$ cat src/rtl/run_ctrl_pkg.sv
// Shared widths and run-controller state encoding for the accumulator core's
// run controller and anything in top_level that talks to it.
package run_ctrl_pkg;

  localparam int RC_AW = 8;
  localparam int RC_DW = 8;
  localparam int RC_CW = 16;

  typedef logic [2:0] state_t;

  localparam logic [2:0] ST_IDLE    = 3'd0;
  localparam logic [2:0] ST_START   = 3'd1;
  localparam logic [2:0] ST_RUN     = 3'd2;
  localparam logic [2:0] ST_DONE    = 3'd3;
  localparam logic [2:0] ST_TIMEOUT = 3'd4;

  // The host owns dat_mem in every state except while a program is launching or running.
  function automatic logic host_owns(input state_t s);
    return (s != ST_START) && (s != ST_RUN);
  endfunction

endpackage

$ cat src/rtl/run_ctrl_sat_counter.sv
// CW-bit up-counter with synchronous clear and enable that sticks at all-ones.
module sat_counter
  import run_ctrl_pkg::*;
#(
  parameter int CW = RC_CW
) (
  input  logic          clk,
  input  logic          reset_n,
  input  logic          clr,
  input  logic          en,
  output logic [CW-1:0] count
);

  localparam logic [CW-1:0] ONE = {{(CW-1){1'b0}}, 1'b1};

  logic [CW-1:0] count_reg;

  always_ff @(posedge clk or negedge reset_n) begin
    if (!reset_n) begin
      count_reg <= '0;
    end else if (clr) begin
      count_reg <= '0;
    end else if (en && !(&count_reg)) begin
      count_reg <= count_reg + ONE;
    end
  end

  assign count = count_reg;

endmodule

$ cat src/rtl/run_ctrl.sv
// Run controller: sequences core start/run/stop and arbitrates the single
// dat_mem port between the host loader and the core.
module run_ctrl
  import run_ctrl_pkg::*;
#(
  parameter int            AW        = RC_AW,
  parameter int            DW        = RC_DW,
  parameter int            CW        = RC_CW,
  parameter logic [CW-1:0] MAX_CYC   = CW'(4000),
  parameter int            START_LEN = 2
) (
  input  logic          clk,
  input  logic          reset_n,
  input  logic          host_go,
  input  logic          host_req,
  input  logic          host_we,
  input  logic [AW-1:0] host_addr,
  input  logic [DW-1:0] host_wdat,
  output logic          host_gnt,
  output logic [DW-1:0] host_rdat,
  output logic          core_start,
  input  logic          core_done,
  input  logic          core_we,
  input  logic [AW-1:0] core_addr,
  input  logic [DW-1:0] core_wdat,
  output logic          mem_we,
  output logic [AW-1:0] mem_addr,
  output logic [DW-1:0] mem_wdat,
  input  logic [DW-1:0] mem_rdat,
  output logic          busy,
  output logic          run_done,
  output logic          timeout,
  output logic [CW-1:0] cycle_cnt
);

  localparam int            SW       = (START_LEN > 1) ? $clog2(START_LEN) : 1;
  localparam logic [SW-1:0] START_LD = SW'(START_LEN - 1);
  localparam logic [SW-1:0] SW_ONE   = {{(SW-1){1'b0}}, 1'b1};
  localparam logic [CW-1:0] LAST_CYC = MAX_CYC - {{(CW-1){1'b0}}, 1'b1};

  state_t        state_reg, state_next;
  logic [SW-1:0] start_cnt_reg, start_cnt_next;
  logic          timeout_reg, timeout_next;
  logic          go_accept;
  logic          host_side;

  assign go_accept = (state_reg == ST_IDLE) && host_go;

  always_comb begin
    state_next     = state_reg;
    start_cnt_next = start_cnt_reg;
    timeout_next   = timeout_reg;
    case (state_reg)
      ST_IDLE: begin
        if (host_go) begin
          state_next     = ST_START;
          start_cnt_next = START_LD;
          timeout_next   = 1'b0;
        end
      end
      ST_START: begin
        if (start_cnt_reg == '0) begin
          state_next = ST_RUN;
        end else begin
          start_cnt_next = start_cnt_reg - SW_ONE;
        end
      end
      ST_RUN: begin
        // A done flag on the limit cycle still counts as a normal completion.
        if (core_done) begin
          state_next = ST_DONE;
        end else if (cycle_cnt == LAST_CYC) begin
          state_next   = ST_TIMEOUT;
          timeout_next = 1'b1;
        end
      end
      ST_DONE, ST_TIMEOUT: state_next = ST_IDLE;
      default:             state_next = ST_IDLE;
    endcase
  end

  always_ff @(posedge clk or negedge reset_n) begin
    if (!reset_n) begin
      state_reg     <= ST_IDLE;
      start_cnt_reg <= '0;
      timeout_reg   <= 1'b0;
    end else begin
      state_reg     <= state_next;
      start_cnt_reg <= start_cnt_next;
      timeout_reg   <= timeout_next;
    end
  end

  // The done cycle itself is not counted, so cycle_cnt reports completed work cycles.
  sat_counter #(
    .CW(CW)
  ) u_cycle_cnt (
    .clk    (clk),
    .reset_n(reset_n),
    .clr    (go_accept),
    .en     ((state_reg == ST_RUN) && !core_done),
    .count  (cycle_cnt)
  );

  assign core_start = (state_reg != ST_RUN);
  assign busy       = (state_reg == ST_START) || (state_reg == ST_RUN);
  assign run_done   = (state_reg == ST_DONE);
  assign timeout    = timeout_reg;

  assign host_side = host_owns(state_reg);
  assign host_gnt  = host_side & host_req;
  assign mem_we    = host_side ? (host_req & host_we) : (core_we & (state_reg == ST_RUN));
  assign mem_addr  = host_side ? host_addr : core_addr;
  assign mem_wdat  = host_side ? host_wdat : core_wdat;

  genvar gi;
  generate
    for (gi = 0; gi < DW; gi++) begin : g_rdat
      assign host_rdat[gi] = mem_rdat[gi] & host_gnt;
    end
  endgenerate

endmodule

$ cat config.mk
export PLATFORM = ihp-sg13g2
export DESIGN_NAME = run_ctrl
export DESIGN_NICKNAME = d
export VERILOG_FILES = /design/src/rtl/run_ctrl_pkg.sv /design/src/rtl/run_ctrl_sat_counter.sv /design/src/rtl/run_ctrl.sv
export SDC_FILE = /design/constraint.sdc
export NUM_CORES = 1
export LEC_CHECK = 0
export BUFFER_PORTS_ARGS = -buffer_cell sg13g2_buf_2
export CAP_MARGIN = 30
export CORE_MARGIN = 17
export CORE_UTILIZATION = 49
export CTS_BUF_LIST = sg13g2_buf_16
export CTS_CLUSTER_SIZE = 7
export DETAILED_ROUTE_END_ITERATION = 16
export PLACE_DENSITY = 0.93
export SLEW_MARGIN = 20
export SYNTH_ARGS = -nofsm -noshare
export SYNTH_HDL_FRONTEND = slang
export SYNTH_SLANG_ARGS = --single-unit
$ cat constraint.sdc
create_clock -name clk -period 3.74 [get_ports clk]
set_clock_uncertainty 0.15 [all_clocks]
set_input_delay 0.748 -clock clk [delete_from_list [all_inputs] [get_ports clk]]
set_output_delay 0.748 -clock clk [all_outputs]
set_load 0.005 [all_outputs]
---- Word level (Yosys, flattened, before mapping) ----
Index checks and enable logic that the tools add are counted.
word-level totals
  logic and storage cells ................. 60
  input port bits ......................... 47
  memory bits (writable) .................. 0
  latch bits .............................. 0
  memories ................................ 0
  register bits after elaboration ......... 21
  ROM bits ................................ 0
  output and inout port bits .............. 46
cells by class
  shift-type cells ........................ 0
  mux-type cells .......................... 17
  order comparisons ....................... 0
  equality and inequality tests ........... 11
  bitwise logic cells ..................... 11
  multiply operators ...................... 0
  add/subtract/negate cells ............... 2
  divide/modulo/power cells ............... 0
  reduce and logical (&&, ||, !) cells .... 15
operator list
  cell                                                                      number
  16-bit 2-to-1 mux                                                         2
  16-bit by 1-bit adder with 16-bit output (second input constant)          1
  16-bit by 12-bit == test with 1-bit output (second input constant)        1
  8-bit 2-to-1 mux                                                          2
  16-bit AND reduction                                                      1
  3-bit 2-to-1 mux                                                          4
  1-bit AND                                                                 11
  3-bit case mux with 3 select lines                                        1
  2-bit inequality test (second input constant)                             4
  3-bit by 2-bit == test with 1-bit output (second input constant)          2
  1-bit 2-to-1 mux                                                          6
  2-bit nonzero test                                                        3
  1-bit logical AND                                                         4
  1-bit case mux with 2 select lines                                        2
  4-bit AND reduction                                                       1
  3-bit by 1-bit == test with 1-bit output (second input constant)          1
  3-bit logical NOT                                                         1
  3-bit by 1-bit inequality test with 1-bit output (second input constant)  1
  3-bit by 2-bit inequality test with 1-bit output (second input constant)  1
  3-bit inequality test (second input constant)                             1
  3-bit AND reduction                                                       1
  1-bit logical NOT                                                         2
  2-bit AND reduction                                                       1
  1-bit logical OR                                                          1
  1-bit subtractor (second input constant)                                  1

---- Logic depth before layout (Yosys ltp) ----
Gate-level depths: netlist of the first run.
  depth after elaboration ................. 5
  mapped depth ............................ 8
  mapped depth without buffers ............ 5

---- Hierarchy ----
From an unflattened synthesis of the first run, not the netlist that was laid out.
unflattened totals
  cell total of the unflattened synthesis .. 164
  area total of the unflattened synthesis .. 2607.3 um^2
by module, submodules not included
  module       seq. area each (um^2)  times used  area an instance (um^2)  cells each
  sat_counter  783.8                  1           1547.7                   94
  run_ctrl     244.9                  1           1059.6                   70

---- Worst setup path after synthesis of the first run ----
Ideal clock, no wire load.
  path type ............................... input to output
  from .................................... input port host_req
  to ...................................... output port mem_we
  path buffers ............................ 1
  setup slack ............................. 1.756 ns
  cell stages on the path ................. 4
  arrival time ............................ 1.086 ns
  cell sequence ........................... nor2b_1 buf_1 a22oi_1 inv_1
between the ends
  longest elaborated chain between the ends .. 2
RTL lines
  item                line             source
  start: declaration  run_ctrl.sv:15   input logic host_req,
  1-bit AND           run_ctrl.sv:112  assign mem_we = host_side ? (host_req & host_we) : (core_we & (state_reg == ST_RUN));
  1-bit 2-to-1 mux    run_ctrl.sv:112
  end: declaration    run_ctrl.sv:26   output logic mem_we,
Every way passes these cells.

---- Final worst setup path of the first run ----
  from .................................... input port host_req
  to ...................................... output port host_rdat[5]
between the ends
  longest elaborated chain between the ends .. 2
RTL lines
  item              line             source
  1-bit AND         run_ctrl.sv:111  assign host_gnt = host_side & host_req;
  1-bit AND         run_ctrl.sv:119  assign host_rdat[gi] = mem_rdat[gi] & host_gnt;
  end: declaration  run_ctrl.sv:20   output logic [DW-1:0] host_rdat,
Every way passes these cells.

==> results of run 1 <==
==> worst register-to-register path: cells and delay by family (launching register included) <==
family / cells / stage delay, ps
multiplexers: 1 / 200
flip-flops: 1 / 230
buffers and inverters: 1 / 230
AO/OA/AOI/OAI: 2 / 420
AND/OR/NAND/NOR: 2 / 460
==> metal layers <==
| layer | global-route usage | up-vias |
|---|---|---|
| Metal1 | - | 786 |
| Metal2 | 0.1712 | 660 |
| Metal3 | 0.1358 | 21 |
| Metal4 | 0 | 0 |
| Metal5 | 0 | - |
==> kinds of logic (layout without fill, tap and decap cells) <==
| kind of cell | count (synthesis) | in the layout | share of synthesized area |
|---|---|---|---|
| xor gates and xnor gates | 6 | 6 | 0.03417 |
| DFF | 21 | 21 | 0.4036 |
| buffers and inverters | 19 | 121 | 0.06691 |
| muxes | 20 | 20 | 0.1424 |
| AOI/OAI and AO/OA | 26 | 26 | 0.09959 |
| and+or+nand+nor | 69 | 69 | 0.2534 |
==> power breakdown <==
part / switching [mW] / internal [mW]
clock: 0.0698 / 0.197
sequential: 0.0179 / 0.341
combinational: 0.175 / 0.222
total: 0.263 / 0.760
==> synth_stat cells (all sizes together), types with 4 or more instances <==
cell type / n / area, µm²
a22oi: 4 / 43.39
inv: 10 / 54.43
and2: 16 / 145.2
nand4: 7 / 76.20
nand3: 8 / 72.58
nand2: 5 / 36.29
buf: 9 / 116.1
o21ai: 9 / 81.65
mux2: 20 / 362.9
dfrbpq: 21 / 1029
a21oi: 10 / 90.72
nor3: 6 / 54.43
nor2: 12 / 87.09
==> worst max-delay path by stage <==
stage	startpoint	end	slack [ps]	depth (start not counted)
2_1_floorplan	host_req	mem_we	1760	4
3_3_place_gp	host_req	host_rdat[6]	1580	5
3_5_place_dp	core_done	u_cycle_cnt.count[1]$_DFFE_PN0P_	1540	6
4_1_cts	host_req	host_rdat[6]	1550	5
5_1_grt	host_req	host_rdat[2]	1510	5
6_report	host_req	host_rdat[5]	1550	5
==> final cells by class <==
class                   instances  area, µm²
flip-flops and latches         21       1029
multi-input cells             121       1350
fillers                       212       1276
repair buffers                103      914.5
clock inverters                 3      16.33
clock buffers                   5      226.8
inverters                      10      54.43
==> flow_summary_export.csv, run 1 <==
group,metric,value,unit
clocking,cts_sinks,21,
place,gp_congestion,0.5021,
clocking,cts_tree,"built",
hold_path,worstHoldStart,"timeout$_DFFE_PN0P_",
power,peakVddDrop,2.199,mV
timing,finalSetupViolCount,0,
final_layout,post-route-util,0.7379,
critical_path,cp_max_fo,8,
global_route,antenna_found_initial,0,
critical_path,cp_top_family,"buffers and inverters",
drt,wl_metal4,88,µm
die,num_rows,18,
timing,worstMarginPinSlew,487.4,ps
drt,firstDrtPassIters,4,
final_layout,fin_nets,309,
run_status,status,"finished clean",
die,die_w,106.1,µm
hold_path,holdCritPathClass,"register to register",
synthesis,synth_flop_cell,"dfrbpq_1",
drt,wl_per_cell,24.36,µm
die,tap_cells,0,
critical_path,critPathCaptureType,"output port",
final_layout,final_area,0.003591,mm²
critical_path,reg2regPathDepth,6,
critical_path,path_cells,"buf_2 > nor2b_1 > buf_1 > and2_1 > buf_2",
clocking,clock_path_buffers,2,
drt,totalWireLength,6407,µm
synthesis,synth_seq_cells,21,
critical_path,rr_endpoint,"u_cycle_cnt.count[9]$_DFFE_PN0P_",
critical_path,critPathMaxStageDelay,170,ps
drt,dr.max_layer_used,"Metal4",
critical_path,r2r-start,"u_cycle_cnt.count[10]$_DFFE_PN0P_",
place,portBuffers,92,
timing,fin_crit,2189,ps
final_layout,layout_commonest_cell,"buf_2",
global_route,grt_pass1_wl,9374,µm
place,dp_slack,1538,ps
clocking,post-cts-setup-buffers,0,
drt,wl_metal3,3462,µm
timing,hold_viol,0,
place,place_inst,255,
hold_path,min_to,"timeout$_DFFE_PN0P_",
critical_path,crit_path_frequent_cell,"buf_2",
clocking,cts_hold_buf,0,
timing,fin_setup_tns,0,ps
place,place_area,0.003348,mm²
die,core,0.004866,mm²
synthesis,yosysUniqueCellTypes,27,
timing,hold-worst-slack,149.8,ps
clocking,ctsResizeCount,0,
run,maxCapViolCount,0,
drt,drc_errors,0,
global_route,overflow,0,
drt,num_vias,1467,
synthesis,syn_area,0.002549,mm²
timing,fin_ws,1551,ps
die,start_util,0.5239,
final_layout,diodes,0,
final_layout,final_cells,263,
drt,drt-vias-per-instance,5.578,
clocking,numCtsBuffers,5,
place,hpwlAfterDp,5413,µm
critical_path,cp_data_required_time,2840,ps
global_route,grt_max_degree,9,
final_layout,final_cell_mix,"buf_2, dfrbpq_1, mux2_1",
critical_path,critPathSlowestCell,"buf_1",
power,p_leak,109.5,nW
synthesis,synthesis.nets,208,
clocking,clock-root-buffer,"buf_16",
hold_path,min_path_cells,2,
die,die_area,0.01126,mm²
synthesis,yosysSeqAreaShare,0.4036,
critical_path,critPathKind,"primary input to output port",
clocking,cts_max_level,2,
timing,finalCritPeriodShare,0.5854,
timing,rsz0062_at_grt,"no",
synthesis,synth.avg_cell_area,15.83,µm²
clocking,clkTransAtPathRegs,20,ps
final_layout,synthToLayoutAreaGrowth,40.85,%
power,power,1.023,mW
final_layout,largest_reg_flops,16,
drt,metal2Wirelength,2856,µm
critical_path,cp_num_buf_inv,3,
drt,drtIter0Drc,71,
synthesis,syn_inst,161,
critical_path,reg2reg_slack,1940,ps
critical_path,crit_path_start_kind,"primary input",
die,io-pin-count,93,
final_layout,drive_gt1_frac,0.3726,
drt,ant_nets,0,
power,power_density,284.9,mW/mm²
timing,drv_slew,0,
global_route,grt_pass1_vias,1469,
timing,drv_fanout,0,
synthesis,yosysWarnings,1,
timing,fmax,0.4567,GHz
global_route,track_usage,0.07588,
timing,max_slew_margin,0.8056,
critical_path,critPathArrivalTime,1290,ps
clocking,clkLatencyLatePin,130,ps
die,fp.dieH,106.1,µm
No activity file was read; power rests on OpenSTA's default activity.
==> inputs of run 2 (changes only) <==
CORE_UTILIZATION = 46   (was 49)
PLACE_DENSITY = 0.88   (was 0.93)
clock period = 2.3 ns   (was 3.74 ns; I/O delays follow)
==> flow_summary_export.csv, run 2 (same netlist as run 1, synthesis figures left out) <==
group,metric,value,unit
run_status,status,"finished clean",
power,seqPwrFrac,0.346,
power,p_int,1.241,mW
die,start_util,0.4802,
critical_path,cp_num_buf_inv,2,
timing,drv_fanout,0,
clocking,cts_hold_buf,0,
run,maxCapViolCount,0,
global_route,track_usage,0.08325,
power,p_leak,132.6,nW
timing,drv_slew,0,
power,switching_share,0.2628,
critical_path,cp_max_fo,8,
critical_path,critPathArrivalTime,1240,ps
critical_path,crit_path_start_kind,"register",
final_layout,layout_commonest_cell,"buf_2",
timing,fmax,0.5404,GHz
clocking,numCtsBuffers,5,
timing,worstMarginPinSlew,346.7,ps
critical_path,critPathMaxStageDelay,280,ps
drt,ant_nets,0,
final_layout,fin_nets,310,
die,die_w,108.4,µm
clocking,clkTransAtPathRegs,20,ps
drt,drt-vias-per-instance,5.705,
critical_path,path_cells,"xnor2_1 > nor2_1 > buf_1 > mux2_1 > buf_2",
clocking,cts_tree,"built",
die,fp.dieH,108.4,µm
die,die_area,0.01176,mm²
die,num_rows,19,
place,place_area,0.003355,mm²
drt,drc_errors,0,
power,power_switching,442.4,µW
global_route,grt_pass1_vias,1531,
clocking,cts_sinks,21,
final_layout,seq_area,0.001029,mm²
place,portBuffers,92,
clocking,ctsResizeCount,0,
drt,firstDrtPassIters,4,
timing,fin_ws,449.6,ps
final_layout,final_area,0.003598,mm²
timing,hold_viol,0,
timing,fin_setup_tns,0,ps
drt,totalWireLength,6892,µm
power,power_frac_clock,0.260,
global_route,grt_max_degree,9,
place,gp_congestion,0.6190,
final_layout,post-route-util,0.6777,
final_layout,num-fill-cells,274,
critical_path,critPathCaptureType,"output port",
critical_path,cp_top_family,"buffers and inverters",
final_layout,synthToLayoutAreaGrowth,41.14,%
final_layout,final_cell_mix,"buf_2, dfrbpq_1, mux2_1",
global_route,grt_pass1_wl,10680,µm
timing,max_slew_margin,0.8617,
die,tap_cells,0,
hold_path,holdCritPathClass,"register to register",
die,core,0.005309,mm²
final_layout,multi_input_area,0.001350,mm²
power,power,1.684,mW
final_layout,largest_reg_flops,16,
power,pwr-share-comb,0.394,
power,peakVddDrop,2.429,mV
clocking,post-cts-setup-buffers,0,
drt,num_vias,1506,
final_layout,diodes,0,
place,hpwlAfterDp,5767,µm
drt,drtIter0Drc,107,
timing,finalCritPeriodShare,0.8045,
global_route,antenna_found_initial,0,
timing,finalSetupViolCount,0,
clocking,clock-root-buffer,"buf_16",
clocking,clkLatencyLatePin,130,ps
clocking,clock_path_buffers,2,
timing,fin_crit,1850,ps
critical_path,critPathKind,"register to output port",
critical_path,critPathSlowestCell,"nor2_1",
clocking,cts_max_level,2,
timing,rsz0062_at_grt,"no",
power,power_density,468.0,mW/mm²
drt,wl_per_cell,26.11,µm
die,io-pin-count,93,
critical_path,cp_data_required_time,1690,ps
final_layout,drive_gt1_frac,0.3712,
global_route,overflow,0,
place,dp_slack,514.6,ps
[run 2: cell count changes in the layout (fill, tap and decap cells not counted)]
| cell | change |
|---|---|
| buf_1 | +1 |
[run 2: worst paths after layout]
check	startpoint	to	slack [ps]	cells past startpoint
setup / recovery	state_reg[1]$_DFFE_PN0P_	mem_addr[6]	450	5
min in group asynchronous	reset_n	u_cycle_cnt.count[13]$_DFFE_PN0P_	410	1
hold reg to reg	start_cnt_reg$_DFFE_PN0P_	start_cnt_reg$_DFFE_PN0P_	150	2
hold / removal	start_cnt_reg$_DFFE_PN0P_	start_cnt_reg$_DFFE_PN0P_	150	2
setup reg to reg	u_cycle_cnt.count[8]$_DFFE_PN0P_	u_cycle_cnt.count[1]$_DFFE_PN0P_	460	6
max in group asynchronous	reset_n	u_cycle_cnt.count[5]$_DFFE_PN0P_	1290	2
[run 2: worst register-to-register path, delay by kind of cell, from the launching register on]
kind | cells | stage delay [ps]
AO/OA/AOI/OAI | 2 | 440
buffers and inverters | 1 | 230
multiplexers | 1 | 200
AND/OR/NAND/NOR | 2 | 460
flip-flops | 1 | 240
[run 2: power groups by stage]
stage               Sequential, mW  Clock, mW  Combinational (mW)
CTS                          0.581      0.443               0.660
global placement             0.582          0               0.641
floorplan                    0.577          0               0.417
global route                 0.587      0.461               0.718
detailed placement           0.584          0               0.656
finish                       0.582      0.438               0.664
[run 2: routing by layer]
layer / global-route usage / wire length [µm] / up-vias
Metal4: 0 / 144 / 0
Metal1: - / - / 789
Metal3: 0.1450 / 3589 / 42
Metal5: 0 / 0 / -
Metal2: 0.1939 / 3157 / 675
[run 2: cell type report]
cell class | instances | area share
Clock buffer | 5 | 0.06304
Sequential cell | 21 | 0.2859
Multi-Input combinational cell | 121 | 0.3752
Clock inverter | 3 | 0.004539
Timing Repair Buffer | 104 | 0.2562
Inverter | 10 | 0.01513
[run 2: through the flow]
stage	hold slack [ps]	cells
2_1_floorplan	117.7	161
3_3_place_gp	130.8	256
3_5_place_dp	141.9	256
4_1_cts	149.3	264
5_1_grt	184.1	264
6_report	149.1	264
==> inputs of run 3 (changes only) <==
ABC_AREA = 1   (was unset)
clock period = 1.8 ns   (was 2.3 ns; I/O delays follow)
==> flow_summary_export.csv, run 3 <==
group,metric,value,unit
power,seqPwrFrac,0.359,
final_layout,seq_area,0.001029,mm²
final_layout,multi_input_area,0.001354,mm²
die,core,0.005309,mm²
die,num_rows,19,
clocking,cts_tree,"built",
synthesis,synth_flop_cell,"dfrbpq_1",
clocking,clkLatencyLatePin,130,ps
power,power_switching,554.3,µW
hold_path,holdCritPathClass,"register to register",
place,hpwlAfterDp,5699,µm
timing,hold-worst-slack,142.3,ps
clocking,clock_path_buffers,2,
die,fp.dieH,108.7,µm
global_route,antenna_found_initial,0,
timing,drv_slew,0,
power,switching_share,0.2646,
timing,hold_viol,0,
drt,drt-vias-per-instance,5.402,
final_layout,diodes,0,
die,io-pin-count,93,
global_route,grt_pass1_wl,10490,µm
power,peakVddDrop,5.023,mV
critical_path,path_cells,"inv_1 > nor3_1 > nor2_1 > buf_1 > buf_2 > mux2_1 > buf_2",
timing,max_slew_margin,0.9092,
place,dp_slack,165.8,ps
die,start_util,0.4829,
die,tap_cells,0,
critical_path,critPathKind,"register to output port",
critical_path,cp_top_family,"buffers and inverters",
timing,finalCritPeriodShare,0.9331,
clocking,cts_max_level,2,
critical_path,critPathMaxStageDelay,190,ps
power,power_frac_clock,0.265,
critical_path,crit_path_frequent_cell,"buf_2",
clocking,post-cts-setup-buffers,0,
timing,worstMarginPinSlew,227.6,ps
drt,wl_per_cell,23.25,µm
drt,num_vias,1572,
drt,totalWireLength,6766,µm
timing,finalSetupViolCount,0,
place,portBuffers,92,
timing,fin_ws,120.4,ps
critical_path,cp_max_fo,6,
die,die_area,0.01181,mm²
final_layout,synthToLayoutAreaGrowth,45.01,%
global_route,grt_max_degree,9,
drt,firstDrtPassIters,4,
final_layout,drive_gt1_frac,0.3608,
final_layout,largest_reg_flops,16,
final_layout,num-fill-cells,267,
synthesis,synth_seq_cells,21,
synthesis,yosysTopAreaCellShare,0.4013,
synthesis,yosys.area.top_type,"dfrbpq_1",
drt,drtIter0Drc,99,
power,power_density,563.5,mW/mm²
place,gp_congestion,0.5979,
run,maxCapViolCount,0,
timing,fin_crit,1680,ps
critical_path,critPathArrivalTime,1170,ps
power,pwr-share-comb,0.376,
synthesis,syn_area,0.002564,mm²
synthesis,yosysSeqAreaShare,0.4013,
clocking,clkTransAtPathRegs,20,ps
run_status,status,"finished clean",
critical_path,critPathCaptureType,"output port",
final_layout,fin_nets,337,
synthesis,synth.avg_cell_area,14.32,µm²
synthesis,yosysUniqueCellTypes,23,
final_layout,layout_commonest_cell,"buf_2",
critical_path,critPathSlowestCell,"dfrbpq_1",
power,p_int,1.540,mW
synthesis,synthesis.nets,226,
synthesis,synth_area_leaders,"dfrbpq_1, mux2_1, nand3_1",
global_route,overflow,0,
timing,fmax,0.5954,GHz
synthesis,yosysWarnings,1,
drt,drc_errors,0,
clocking,numCtsBuffers,5,
global_route,track_usage,0.07889,
critical_path,cp_num_buf_inv,4,
synthesis,syn_inst,179,
global_route,grt_pass1_vias,1581,
drt,wl_metal3,2989,µm
die,die_w,108.7,µm
drt,wl_metal4,191,µm
timing,drv_fanout,0,
critical_path,cp_data_required_time,1290,ps
synthesis,ys_top_cells_by_count,"nand2_1, nand3_1, dfrbpq_1",
power,p_leak,126.0,nW
critical_path,crit_path_start_kind,"register",
drt,metal2Wirelength,3586,µm
clocking,clock-root-buffer,"buf_16",
final_layout,final_cell_mix,"buf_2, nand2_1, nand3_1",
drt,ant_nets,0,
clocking,cts_sinks,21,
-- run 3: cell types whose count changed in the layout (fill, tap and decap cells not counted), sizes merged, moves of 5 or more --
cell / before / now
a21oi: 10 / 4
and2: 16 / 0
buf: 109 / 116
inv: 13 / 23
nand2: 5 / 27
nand3: 8 / 26
nor2b: 3 / 13
o21ai: 9 / 4
-- run 3: what timing repair did --
action,CTS,global route
hold buffers,0,0
setup endpoints to repair,0,13
resized for setup,0,4
endpoints found under the hold margin,0,0
-- run 3: cell families (layout without fill, tap and decap cells) --
group	after synthesis	count (layout)	share of synthesized area
flops	21	21	0.4013
simple gates	99	99	0.3425
mux	16	16	0.1132
compound gates	12	12	0.04812
buf+inv	27	139	0.07219
xor+xnor	4	4	0.02265
-- run 3: final cells by class --
| class | count | area share |
|---|---|---|
| clock buffers | 5 | 0.06101 |
| flip-flops and latches | 21 | 0.2767 |
| clock inverters | 3 | 0.004392 |
| multi-input cells | 131 | 0.3641 |
| inverters | 20 | 0.02928 |
| repair buffers | 111 | 0.2645 |
-- run 3: metal layers --
layer,part of all wire,global-route usage
Metal5,0,0
Metal4,0.028,0.001617
Metal2,0.53,0.2005
Metal3,0.44,0.1238
-- run 3: power by group through the flow --
stage / clock (mW) / combinational [mW] / sequential [mW]
after global routing: 0.580 / 0.865 / 0.760
after CTS: 0.561 / 0.776 / 0.751
final: 0.555 / 0.787 / 0.753
after global placement: 0 / 0.752 / 0.752
after detailed placement: 0 / 0.767 / 0.755
after floorplan: 0 / 0.450 / 0.751
-- run 3: tightest hold or removal path, delay by kind of cell, from the launching register on --
kind                   cells  cell delay (ps)
DFF                        1              170
AOI/OAI and AO/OA          1               50
buffers and inverters      1               30
-- run 3: final timing paths --
check                                                  from  slack [ps]  cells after the start                                end
setup / recovery                   state_reg[1]$_DFFE_PN0P_         120                      7                        mem_addr[1]
hold / removal                          timeout$_DFFE_PN0P_         140                      2                timeout$_DFFE_PN0P_
setup reg to reg           u_cycle_cnt.count[0]$_DFFE_PN0P_         220                      9   u_cycle_cnt.count[7]$_DFFE_PN0P_
hold reg to reg                         timeout$_DFFE_PN0P_         140                      2                timeout$_DFFE_PN0P_
max in group asynchronous                           reset_n         900                      2   u_cycle_cnt.count[9]$_DFFE_PN0P_
min in group asynchronous                           reset_n         310                      1  u_cycle_cnt.count[14]$_DFFE_PN0P_
-- run 3: stage by stage --
step	utilization	setup TNS [ps]	cell area (µm²)	total power, mW	cells
after floorplan	-	0	2564	1.200	179
after global placement	0.6521	0	3462	1.504	283
after detailed placement	0.6521	0	3462	1.522	283
after CTS	0.6979	0	3705	2.087	291
after global routing	0.7003	-1.403	3718	2.205	291
final	0.7003	0	3718	2.095	291
